<file path="src/rtl/z80_bus_responder.sv">
// Z80 bus target: memory cycles go to the arbiter over req/ack,
// ULA port 0xFE handled locally, ROM writes dropped.
module z80_bus_responder #(
    parameter logic [15:0] ROM_TOP     = 16'h3FFF,
    parameter int          ACK_TIMEOUT = 255
) (
    input  logic        clk,
    input  logic        reset_n,
    input  logic [15:0] cpu_addr,
    input  logic [7:0]  cpu_dout,
    output logic [7:0]  cpu_din,
    input  logic        mreq_n,
    input  logic        iorq_n,
    input  logic        rd_n,
    input  logic        wr_n,
    output logic        wait_n,
    output logic        mem_req,
    output logic        mem_we,
    output logic [15:0] mem_addr,
    output logic [7:0]  mem_wdata,
    input  logic        mem_ack,
    input  logic [7:0]  mem_rdata,
    output logic [7:0]  kbd_row,
    input  logic [4:0]  kbd_cols,
    input  logic        ear_in,
    output logic [2:0]  border,
    output logic        beeper,
    output logic        mic,
    output logic        timeout_err
);

    localparam int CW = $clog2(ACK_TIMEOUT + 1);

    typedef enum logic [1:0] {
        IDLE,
        MEM,
        HOLD
    } state_t;

    state_t        state;
    logic [CW-1:0] cnt;
    logic [CW-1:0] cnt_nxt;
    logic          strobe;
    logic          is_mem;
    logic          is_io;
    logic          is_wr;
    logic          rom_hit;
    logic          expire;

    assign strobe  = !rd_n || !wr_n;
    assign is_mem  = !mreq_n && iorq_n;
    assign is_io   = mreq_n && !iorq_n;
    assign is_wr   = !wr_n;
    assign rom_hit = cpu_addr <= ROM_TOP;
    assign cnt_nxt = cnt + 1'b1;
    assign expire  = cnt_nxt == CW'(ACK_TIMEOUT);

    // Bus FSM; every output is a register updated here.
    always_ff @(posedge clk or negedge reset_n) begin
        if (!reset_n) begin
            state       <= IDLE;
            cnt         <= '0;
            wait_n      <= 1'b1;
            mem_req     <= 1'b0;
            mem_we      <= 1'b0;
            mem_addr    <= 16'h0000;
            mem_wdata   <= 8'h00;
            cpu_din     <= 8'hFF;
            kbd_row     <= 8'hFF;
            border      <= 3'b000;
            beeper      <= 1'b0;
            mic         <= 1'b0;
            timeout_err <= 1'b0;
        end else begin
            unique case (state)
                IDLE: begin
                    if (strobe && (is_mem || is_io)) begin
                        if (is_mem && !(is_wr && rom_hit)) begin
                            state     <= MEM;
                            cnt       <= '0;
                            mem_req   <= 1'b1;
                            mem_we    <= is_wr;
                            mem_addr  <= cpu_addr;
                            mem_wdata <= cpu_dout;
                            wait_n    <= 1'b0;
                        end else begin
                            state <= HOLD;
                            if (is_io && !cpu_addr[0]) begin
                                if (is_wr) begin
                                    border <= cpu_dout[2:0];
                                    mic    <= cpu_dout[3];
                                    beeper <= cpu_dout[4];
                                end else begin
                                    cpu_din <= {1'b1, ear_in,
                                                1'b1, kbd_cols};
                                    kbd_row <= cpu_addr[15:8];
                                end
                            end else if (is_io && !is_wr) begin
                                cpu_din <= 8'hFF;
                            end
                        end
                    end
                end
                MEM: begin
                    if (mem_ack) begin
                        if (!mem_we) begin
                            cpu_din <= mem_rdata;
                        end
                        mem_req <= 1'b0;
                        wait_n  <= 1'b1;
                        state   <= HOLD;
                    end else if (expire) begin
                        mem_req     <= 1'b0;
                        wait_n      <= 1'b1;
                        timeout_err <= 1'b1;
                        cpu_din     <= 8'hFF;
                        state       <= HOLD;
                    end else begin
                        cnt <= cnt_nxt;
                    end
                end
                HOLD: begin
                    if (rd_n && wr_n) begin
                        state   <= IDLE;
                        kbd_row <= 8'hFF;
                    end
                end
                default: state <= IDLE;
            endcase
        end
    end

endmodule

</file>
<file path="config.mk">
export PLATFORM = asap7
export DESIGN_NAME = z80_bus_responder
export DESIGN_NICKNAME = d
export VERILOG_FILES = /design/src/rtl/z80_bus_responder.sv
export SDC_FILE = /design/constraint.sdc
export NUM_CORES = 1
export LEC_CHECK = 0
export CAP_MARGIN = 30
export CELL_PAD_IN_SITES_DETAIL_PLACEMENT = 0
export CELL_PAD_IN_SITES_GLOBAL_PLACEMENT = 1
export CORE_MARGIN = 1
export CORE_UTILIZATION = 53
export CORNER = BC
export DETAILED_ROUTE_END_ITERATION = 12
export DONT_BUFFER_PORTS = 1
export GPL_TIMING_DRIVEN = 0
export PLACE_DENSITY = 0.84
export RECOVER_POWER = 50
export SLEW_MARGIN = 20
export SYNTH_ARGS = -nofsm -noshare
export SYNTH_HDL_FRONTEND = slang
export SYNTH_SLANG_ARGS = --single-unit
</file>
<file path="constraint.sdc">
# times in ps, capacitances in fF
create_clock -name clk -period 500 [get_ports clk]
set_input_delay 25 -clock clk [delete_from_list [all_inputs] [get_ports clk]]
set_output_delay 25 -clock clk [all_outputs]
set_load 3 [all_outputs]
</file>
==> results.json, run 1 <==
{
  "drt-vias-per-instance": 6.27,
  "syn_to_final_growth_pct": 25.7,
  "clk_pin_slew_ps": 27,
  "synth_most_common_cell": "INVx1",
  "hold_viol": 0,
  "seq_power_share_pct": 42.3,
  "p_int_uw": 476,
  "rsz0062_at_grt": "false",
  "status": "finished clean",
  "root_buffer": "BUFx2",
  "core-area_um2": 80.8,
  "hold_class": "in -> reg",
  "drive_above_1_share_pct": 27.4,
  "worst_pin_slew_ps": 112,
  "grt_pass1_vias": 3132,
  "clock_skew_ps": 4.55,
  "start_util_pct": 54.5,
  "cp_top_family": "simple AND/OR/NAND/NOR gates",
  "worst-path-buf-inv": 0,
  "numCtsBuffers": 9,
  "power_per_cell_area_mw_per_mm2": 14600,
  "critical_path_class": "reg -> reg",
  "wl_um": 922,
  "cp_cell_sequence": "OR4x1 -> OR5x2 -> NAND2x2 -> NAND2x2 -> AOI21x1",
  "synthDistinctLibCells": 39,
  "cp-start-kind": "flip-flop",
  "ir_worst_vdd_mv": 3.60,
  "diodes": 0,
  "finalMaxSlewViolations": 0,
  "p_sw_share_pct": 41.2,
  "yosysWarningCount": 1,
  "path_max_fanout": 10,
  "clkPwrFrac_pct": 14.7,
  "place.gp.congestion": 0.535,
  "synth.avg_cell_area_um2": 0.138,
  "p_switching_uw": 333,
  "syn-instance-count": 318,
  "yosys.area.top_type": "DFFASRHQNx1",
  "top_usage_layer": "M2",
  "die_w_um": 11.1,
  "cpPeakStageDelay_ps": 58,
  "rr_startpoint": "cnt[4]$_DFFE_PN0P_",
  "setup_viol_count_final": 0,
  "wl_m3_um": 451,
  "cp_common_cell": "NAND2x2",
  "clk_latency_ps": 46,
  "grt_usage_pct": 9.26,
  "drc": 0,
  "groute.layer.m4.usage_pct": 4.11,
  "ant_nets": 0,
  "ios": 94,
  "h-tree-depth": 3,
  "worstHoldStart": "cpu_addr[10]",
  "wl_m4_um": 101,
  "maxCapViolations": 0,
  "timing.setup.tns_ps": 0,
  "yosys_most_used_dff": "DFFASRHQNx1",
  "nNetsFinal": 507,
  "pwr-share-comb_pct": 43.1,
  "dp_hpwl_um": 626,
  "first_iter_violations": 103,
  "m2_usage_pct": 20.4,
  "cts_tree": "done",
  "synth_area_leaders": "DFFASRHQNx1 (51%), INVx1 (8.1%), NOR2x1 (5.6%)",
  "cts_resized": 0,
  "wirelength_m2_um": 317,
  "yosysSeqAreaShare_pct": 50.8,
  "clock_path_buffers": 2,
  "ys_seq_elements": 59,
  "fp.dieH_um": 11.1,
  "routedWlPerCell_um": 1.73,
  "netlist.area_leader.share_pct": 50.8,
  "cp_slowest_cell": "DFFASRHQNx1",
  "die_area_um2": 123,
  "fin_crit_ps": 222,
  "dr.pass1.iters": 4,
  "total_power_uw": 810,
  "p_leak_nw": 26.2,
  "arrival_ps": 253,
  "max_freq_mhz": 4500,
  "port-buffer-count": 0,
  "synthArstFlopShare_pct": 100,
  "startpoint": "cnt[4]$_DFFE_PN0P_",
  "cp.required_ps": 531,
  "end_kind": "flip-flop",
  "grt_max_degree": 60,
  "finalCritPeriodShare_pct": 44.4,
  "m3_usage_pct": 18.0,
  "grt_pass1_wl_um": 1480,
  "cts_sinks": 59,
  "synth_common_cells": "INVx1 (82), DFFASRHQNx1 (59), NOR2x1 (28), AO21x1 (26), AND3x1 (20)",
  "overflow": 0,
  "rows": 33,
  "maxSlewHeadroom_pct": 64.9,
  "syn_area_um2": 44.0,
  "vias": 3343
}
[routing by layer]
layer  part of all wire [%]  vias up
M1                        -     1244
M2                       34     1796
M3                       49      242
M4                       11       61
M5                      5.5        0
M6                        0        0
M7                        0        -
[power groups by stage]
| stage | Combinational, mW | Sequential, mW | Clock, mW |
|---|---|---|---|
| 4_1_cts | 0.346 | 0.342 | 0.121 |
| 3_5_place_dp | 0.294 | 0.347 | 0 |
| 6_report | 0.349 | 0.342 | 0.119 |
| 5_1_grt | 0.365 | 0.347 | 0.127 |
| 3_3_place_gp | 0.291 | 0.346 | 0 |
| 2_1_floorplan | 0.270 | 0.340 | 0 |
[placed cells by master (no fill, tap or decap), drive strengths merged]
| cell | count |
|---|---|
| NOR3 | 1 |
| OAI22 | 2 |
| AND4 | 4 |
| BUF | 97 |
| XNOR2 | 1 |
| AND3 | 20 |
| NOR2 | 28 |
| OR4 | 5 |
| TIEHI | 59 |
| AO22 | 1 |
| AO31 | 1 |
| AND5 | 1 |
| AO221 | 1 |
| OAI21 | 3 |
| AOI22 | 1 |
| AND2 | 3 |
| AOI211 | 1 |
| INV | 88 |
| OA21 | 8 |
| OA211 | 3 |
| OR3 | 7 |
| DFFASRHQN | 59 |
| NAND2 | 17 |
| AO21 | 27 |
| OR2 | 1 |
| AO32 | 7 |
| XOR2 | 1 |
| OR5 | 2 |
| AOI21 | 18 |
[timing repair]
item | 4_1_cts | 5_1_grt
setup buffers | 0 | 0
hold buffers | 64 | 9
endpoints found under the hold margin | 101 | 35
[stage by stage]
step | setup slack, ps | std cells | area [um2] | hold WS, ps | utilization [%]
6_report | 278 | 533 | 55.3 | 2.20 | 68.5
5_1_grt | 273 | 533 | 55.3 | 0.0389 | 68.5
4_1_cts | 279 | 522 | 54.5 | 0.0948 | 67.5
3_5_place_dp | 284 | 442 | 48.5 | 9.13 | 60.0
3_3_place_gp | 285 | 442 | 48.5 | 9.40 | 60.0
2_1_floorplan | 298 | 376 | 46.6 | -0.792 | -
[cell families after synthesis]
logic type	count (synthesis)	share of synthesized area (%)
buf+inv	94	11.0
simple gates	89	19.3
compound gates	73	18.0
flops	59	50.8
xor+xnor	2	0.729
other cells	1	0.0994
[cell type report]
class	count	area [um2]
fill	439	25.5
sequential	59	22.4
multi-input combinational	164	16.8
timing repair buffer	75	5.47
inverter	83	3.65
tie	59	2.58
tap	66	1.92
buffer	11	1.21
clock buffer	11	0.962
clock inverter	5	0.437
[path summary, 6_finish.rpt]
check	slack, ps	cells past startpoint	endpoint
setup reg to reg	278	5	cpu_din[2]$_DFFE_PN1P_
hold / removal	2	3	mem_addr[10]$_DFFE_PN0P_
max in group asynchronous	325	7	kbd_row[6]$_DFFE_PN1P_
hold reg to reg	38	1	timeout_err$_DFFE_PN0P_
min in group asynchronous	14	5	mic$_DFFE_PN0P_
setup / recovery	278	5	cpu_din[2]$_DFFE_PN1P_
[worst reg2reg max path, stage delays in order (launching register included)]
cell,delay (ps)
DFFASRHQNx1,58
OR4x1,35
OR5x2,50
NAND2x2,28
NAND2x2,23
AOI21x1,14
[state kept, by name, indices dropped and copies added (netlist names), 2 cells and up]
signal,cells
cpu_din,8
kbd_row,8
mem_wdata,8
state,2
cnt,8
border,3
mem_addr,16
Power figures use the tool's default switching activity.
==> run 2: changes to the inputs <==
- CORE_UTILIZATION: 53 -> 44
- PLACE_DENSITY: 0.84 -> 0.74
- clock period: 500 -> 190 ps (I/O delays scaled with it)
==> results.json, run 2 (same netlist as run 1, synthesis figures left out) <==
{
  "status": "finished with violations",
  "violations": "negative hold slack, negative setup slack",
  "h-tree-depth": 3,
  "critical_path_class": "reg -> reg",
  "clk_latency_ps": 44,
  "nNetsFinal": 567,
  "rows": 36,
  "overflow": 0,
  "clock_path_buffers": 2,
  "clk_pin_slew_ps": 22,
  "cp-start-kind": "flip-flop",
  "hold_viol": 2,
  "seq_power_share_pct": 41.9,
  "p_leak_nw": 30.5,
  "vias": 3594,
  "regMostFlops": "mem_addr",
  "setup_viol_count_final": 14,
  "finalMaxSlewViolations": 0,
  "worst_pin_slew_ps": 106,
  "numCtsBuffers": 9,
  "routedWlPerCell_um": 1.69,
  "fill_cells": 534,
  "drive_above_1_share_pct": 36.1,
  "core-area_um2": 96.6,
  "hold_ws_ps": -0.393,
  "cts_tree": "done",
  "path_max_fanout": 5,
  "clkPwrFrac_pct": 17.6,
  "arrival_ps": 241,
  "ant_nets": 0,
  "fin_crit_ps": 201,
  "cts_sinks": 59,
  "clock_skew_ps": 3.49,
  "p_int_mw": 1.30,
  "grt_usage_pct": 8.50,
  "timing.setup.tns_ps": -111,
  "wl_um": 1010,
  "grt_pass1_wl_um": 1630,
  "grt_pass1_vias": 3427,
  "start_util_pct": 45.6,
  "syn_to_final_growth_pct": 37.8,
  "p_switching_uw": 850,
  "total_power_mw": 2.15,
  "root_buffer": "BUFx2",
  "multi_input_area_um2": 16.8,
  "worst_slack_ps": -11.1,
  "ios": 94,
  "dp_hpwl_um": 651,
  "die_area_um2": 144,
  "finalCritPeriodShare_pct": 106,
  "regArea_um2": 22.4,
  "layout_common_cells": "BUFx2 (138), INVx1 (82), DFFASRHQNx1 (59), TIEHIx1 (59), NOR2x1 (28)",
  "largest_register_ff_count": 16,
  "final_common_cell": "BUFx2",
  "port-buffer-count": 0,
  "grt_max_degree": 60,
  "drt-vias-per-instance": 6.00,
  "pwr-share-comb_pct": 40.4,
  "drc": 0,
  "first_iter_violations": 61,
  "dr.pass1.iters": 4,
  "fp.dieH_um": 12.0,
  "hold_class": "in -> async",
  "place.gp.congestion": 0.530,
  "power_per_cell_area_mw_per_mm2": 35400,
  "maxSlewHeadroom_pct": 66.8,
  "p_sw_share_pct": 39.6,
  "end_kind": "flip-flop",
  "rsz0062_at_grt": "true",
  "cp.required_ps": 230,
  "ir_worst_vdd_mv": 12.5,
  "die_w_um": 12.0,
  "max_freq_mhz": 4970,
  "diodes": 0,
  "maxCapViolations": 0
}
-- run 2: cell types whose count changed in the layout (fill, tap and decap cells not counted), moves of 2 or more --
cell	change
BUFx6f	+3
BUFx2	+50
BUFx12	+2
INVx5	-2
BUFx3	+7
-- run 2: stage by stage --
stage	cells	area, um2	hold slack (ps)	utilization [%]	setup slack [ps]
after floorplan	376	46.6	-16.3	-	-7.10
after global placement	448	48.7	-6.15	50.4	-22.2
after detailed placement	448	48.7	-6.28	50.4	-23.5
after CTS	572	58.6	-3.47	60.7	-10.7
after global routing	599	60.7	-1.64	62.8	-16.4
final	599	60.7	-0.393	62.8	-11.1
-- run 2: power by group through the flow --
stage	clock network, mW	registers, mW	logic [mW]
finish	0.379	0.901	0.868
global route	0.399	0.913	0.911
CTS	0.385	0.901	0.857
detailed placement	0	0.913	0.776
global placement	0	0.912	0.770
floorplan	0	0.895	0.711
-- run 2: worst max-delay path, stage by stage (launching register included) --
cell and delay [ps]:
DFFASRHQNx1 54, OR4x1 32, OR5x2 44, NAND2x2 20, BUFx3 18, AND3x1 19, AOI21x1 7
-- run 2: metal layers --
metal	up-vias	routed length [um]	track usage, %
M7	-	0	0
M6	0	0	0
M5	0	56	3.37
M4	68	85	2.91
M3	230	488	16.4
M2	1932	381	19.3
M1	1364	-	-
-- run 2: cell type report --
cell class | instances | area share, %
Clock inverter | 2 | 0.264
Tap cell | 72 | 3.46
Multi-Input combinational cell | 164 | 27.7
Inverter | 83 | 6.01
Timing Repair Buffer | 136 | 16.9
Buffer | 10 | 1.90
Clock buffer | 14 | 2.64
Tie cell | 59 | 4.25
Sequential cell | 59 | 36.9
-- run 2: repair_timing --
item / in CTS / in global routing
setup endpoints to repair: 35 / 40
endpoints found under the hold margin: 113 / 51
setup buffers: 8 / 1
pin swaps: 6 / 4
resized for setup: 5 / 1
hold buffers: 101 / 24
-- run 2: worst paths after layout --
path / startpoint / end / slack, ps / cells after the start
setup / recovery: cnt[5]$_DFFE_PN0P_ / cpu_din[0]$_DFFE_PN1P_ / -11 / 6
hold / removal: reset_n / cpu_din[3]$_DFFE_PN1P_ / -0.4 / 5
setup reg to reg: cnt[5]$_DFFE_PN0P_ / cpu_din[0]$_DFFE_PN1P_ / -11 / 6
hold reg to reg: timeout_err$_DFFE_PN0P_ / timeout_err$_DFFE_PN0P_ / 38 / 1
max in group asynchronous: reset_n / wait_n$_DFFE_PN1P_ / 25 / 7
min in group clk: cpu_addr[14] / mem_addr[14]$_DFFE_PN0P_ / 3 / 4
==> run 3: changes to the inputs <==
- ABC_AREA: unset -> 1
==> results.json, run 3 <==
{
  "status": "finished with violations",
  "violations": "negative setup slack",
  "ant_nets": 0,
  "utilization_pct": 62.7,
  "worstHoldStart": "mreq_n",
  "wl_um": 1130,
  "overflow": 0,
  "cp_slowest_cell": "DFFASRHQNx1",
  "cp_cell_sequence": "NOR2x1 -> NAND2x1 -> OR4x1 -> OAI21x1 -> BUFx6f -> BUFx12f -> NAND3x1 -> NAND2x2",
  "vias": 3895,
  "grt_usage_pct": 8.50,
  "fp.dieH_um": 12.7,
  "ys_seq_elements": 59,
  "worst-path-buf-inv": 2,
  "worst_pin_slew_ps": 108,
  "diodes": 0,
  "cpPeakStageDelay_ps": 55,
  "finalCritPeriodShare_pct": 106,
  "wl_m3_um": 577,
  "rrSetupSlack_ps": -12,
  "root_buffer": "BUFx4",
  "ir_worst_vdd_mv": 14.2,
  "synth_area_leaders": "DFFASRHQNx1 (45%), INVx1 (8.2%), AO21x1 (7.3%)",
  "fill_cells": 597,
  "start_util_pct": 44.9,
  "first_iter_violations": 43,
  "max_freq_mhz": 4960,
  "final_common_cell": "BUFx2",
  "yosysSeqAreaShare_pct": 44.5,
  "regArea_um2": 22.4,
  "h-tree-depth": 3,
  "drive_above_1_share_pct": 36.5,
  "cp-start-kind": "flip-flop",
  "wirelength_m2_um": 390,
  "nNetsFinal": 640,
  "grt_pass1_wl_um": 1770,
  "critical_path_class": "reg -> reg",
  "worst_slack_ps": -11.5,
  "rr_worst_depth": 8,
  "drt-vias-per-instance": 5.74,
  "total_power_mw": 2.42,
  "rsz0062_at_grt": "true",
  "hold_viol": 0,
  "dr.pass1.iters": 3,
  "cts_tree": "done",
  "clk_pin_slew_ps": 15,
  "synthArstFlopShare_pct": 100,
  "clock_path_buffers": 2,
  "maxSlewHeadroom_pct": 66.1,
  "multi_input_area_um2": 22.9,
  "grt_pass1_vias": 3807,
  "arrival_ps": 233,
  "hold_depth": 5,
  "hold_ws_ps": 3.19,
  "netlist.area_leader.share_pct": 44.5,
  "final_cells": 678,
  "clk_latency_ps": 45,
  "hold_class": "in -> reg",
  "synth_common_cells": "INVx1 (94), DFFASRHQNx1 (59), AO21x1 (42), NAND2x1 (34), NOR2x1 (33)",
  "layout_common_cells": "BUFx2 (121), INVx1 (93), DFFASRHQNx1 (59), TIEHIx1 (59), AO21x1 (42)",
  "p_leak_nw": 39.1,
  "yosys_most_used_dff": "DFFASRHQNx1",
  "regMostFlops": "mem_addr",
  "synthDistinctLibCells": 28,
  "port-buffer-count": 0,
  "wl_m4_um": 101,
  "dp_hpwl_um": 738,
  "synth.avg_cell_area_um2": 0.132,
  "numCtsBuffers": 9,
  "syn-instance-count": 381,
  "power_per_cell_area_mw_per_mm2": 34500,
  "place.gp.congestion": 0.561,
  "finalMaxSlewViolations": 0,
  "core-area_um2": 112,
  "maxCapViolations": 0,
  "yosysWarningCount": 1,
  "yosys.area.top_type": "DFFASRHQNx1",
  "rr_startpoint": "cnt[3]$_DFFE_PN0P_",
  "largest_register_ff_count": 16,
  "whs_endpoint": "state[1]$_DFFE_PN0P_",
  "rows": 39,
  "syn_to_final_growth_pct": 39.8,
  "fin_crit_ps": 202,
  "ios": 94,
  "end_kind": "flip-flop",
  "die_area_um2": 161,
  "routedWlPerCell_um": 1.66,
  "cp_top_family": "simple AND/OR/NAND/NOR gates",
  "clock_skew_ps": 2.48,
  "cts_sinks": 59,
  "die_w_um": 12.7,
  "setup_viol_count_final": 18,
  "drc": 0,
  "synth_most_common_cell": "INVx1",
  "cp.required_ps": 222,
  "dpl.cell_count": 517,
  "grt_max_degree": 60,
  "reg2reg_to": "cpu_din[4]$_DFFE_PN1P_",
  "path_max_fanout": 6,
  "syn_area_um2": 50.3
}
==> run 3: worst max path at each step <==
stage	to	depth (start not counted)	slack, ps	from
floorplan	cpu_din[3]$_DFFE_PN1P_	9	-18	cnt[1]$_DFFE_PN0P_
global placement	cpu_din[5]$_DFFE_PN1P_	9	-33	cnt[1]$_DFFE_PN0P_
detailed placement	cpu_din[5]$_DFFE_PN1P_	9	-35	cnt[1]$_DFFE_PN0P_
CTS	cpu_din[2]$_DFFE_PN1P_	8	-12	cnt[1]$_DFFE_PN0P_
global route	cpu_din[6]$_DFFE_PN1P_	9	-17	cnt[1]$_DFFE_PN0P_
finish	cpu_din[4]$_DFFE_PN1P_	8	-12	cnt[3]$_DFFE_PN0P_
==> run 3: final cells by class <==
cell class,count,share of cell area [%]
Tap cell,78,3.24
Buffer,14,2.84
Multi-Input combinational cell,207,32.5
Sequential cell,59,31.8
Tie cell,59,3.67
Clock inverter,2,0.228
Inverter,100,6.62
Timing Repair Buffer,145,16.4
Clock buffer,14,2.66
==> run 3: per-stage QoR <==
stage | worst slack (ps) | setup TNS (ps) | instance area [um2]
after floorplan | -18.5 | -208 | 53.0
after global placement | -33.0 | -729 | 55.3
after detailed placement | -34.8 | -820 | 55.3
after CTS | -12.3 | -170 | 67.5
after global routing | -16.7 | -314 | 70.3
final | -11.5 | -168 | 70.3
==> run 3: cell families after synthesis <==
group / after synthesis / share of synthesized area, %
buffers and inverters: 115 / 12.2
xor gates and xnor gates: 3 / 0.957
DFF: 59 / 44.5
AOI/OAI and AO/OA: 79 / 16.2
other: 1 / 0.0870
and+or+nand+nor: 124 / 26.0
==> run 3: report_power, final <==
group / switching (mW) / internal (mW) / leakage, nW
sequential: 0.0801 / 0.739 / 6.68
clock: 0.178 / 0.254 / 1.68
combinational: 0.742 / 0.431 / 30.8
==> run 3: per-layer routing <==
metal,global-route usage (%),vias up
M5,3.57,2
M3,17.7,212
M7,0,-
M2,17.2,2087
M6,0,0
M4,3.17,77
M1,-,1517
==> run 3: worst min-delay path: stages <==
cell and delay [ps]:
INVx1 4, NAND2x1 7, AO21x1 22, OAI21x1 12, AOI21x1 6
==> run 3: timing repair <==
| action | 4_1_cts | 5_1_grt |
|---|---|---|
| hold buffers | 109 | 5 |
| pin swaps | 4 | 24 |
| resized for setup | 14 | 16 |
| hold endpoints to repair | 108 | 30 |
| setup buffers | 17 | 11 |
| cloned | 1 | 2 |
| setup endpoints to repair | 52 | 53 |
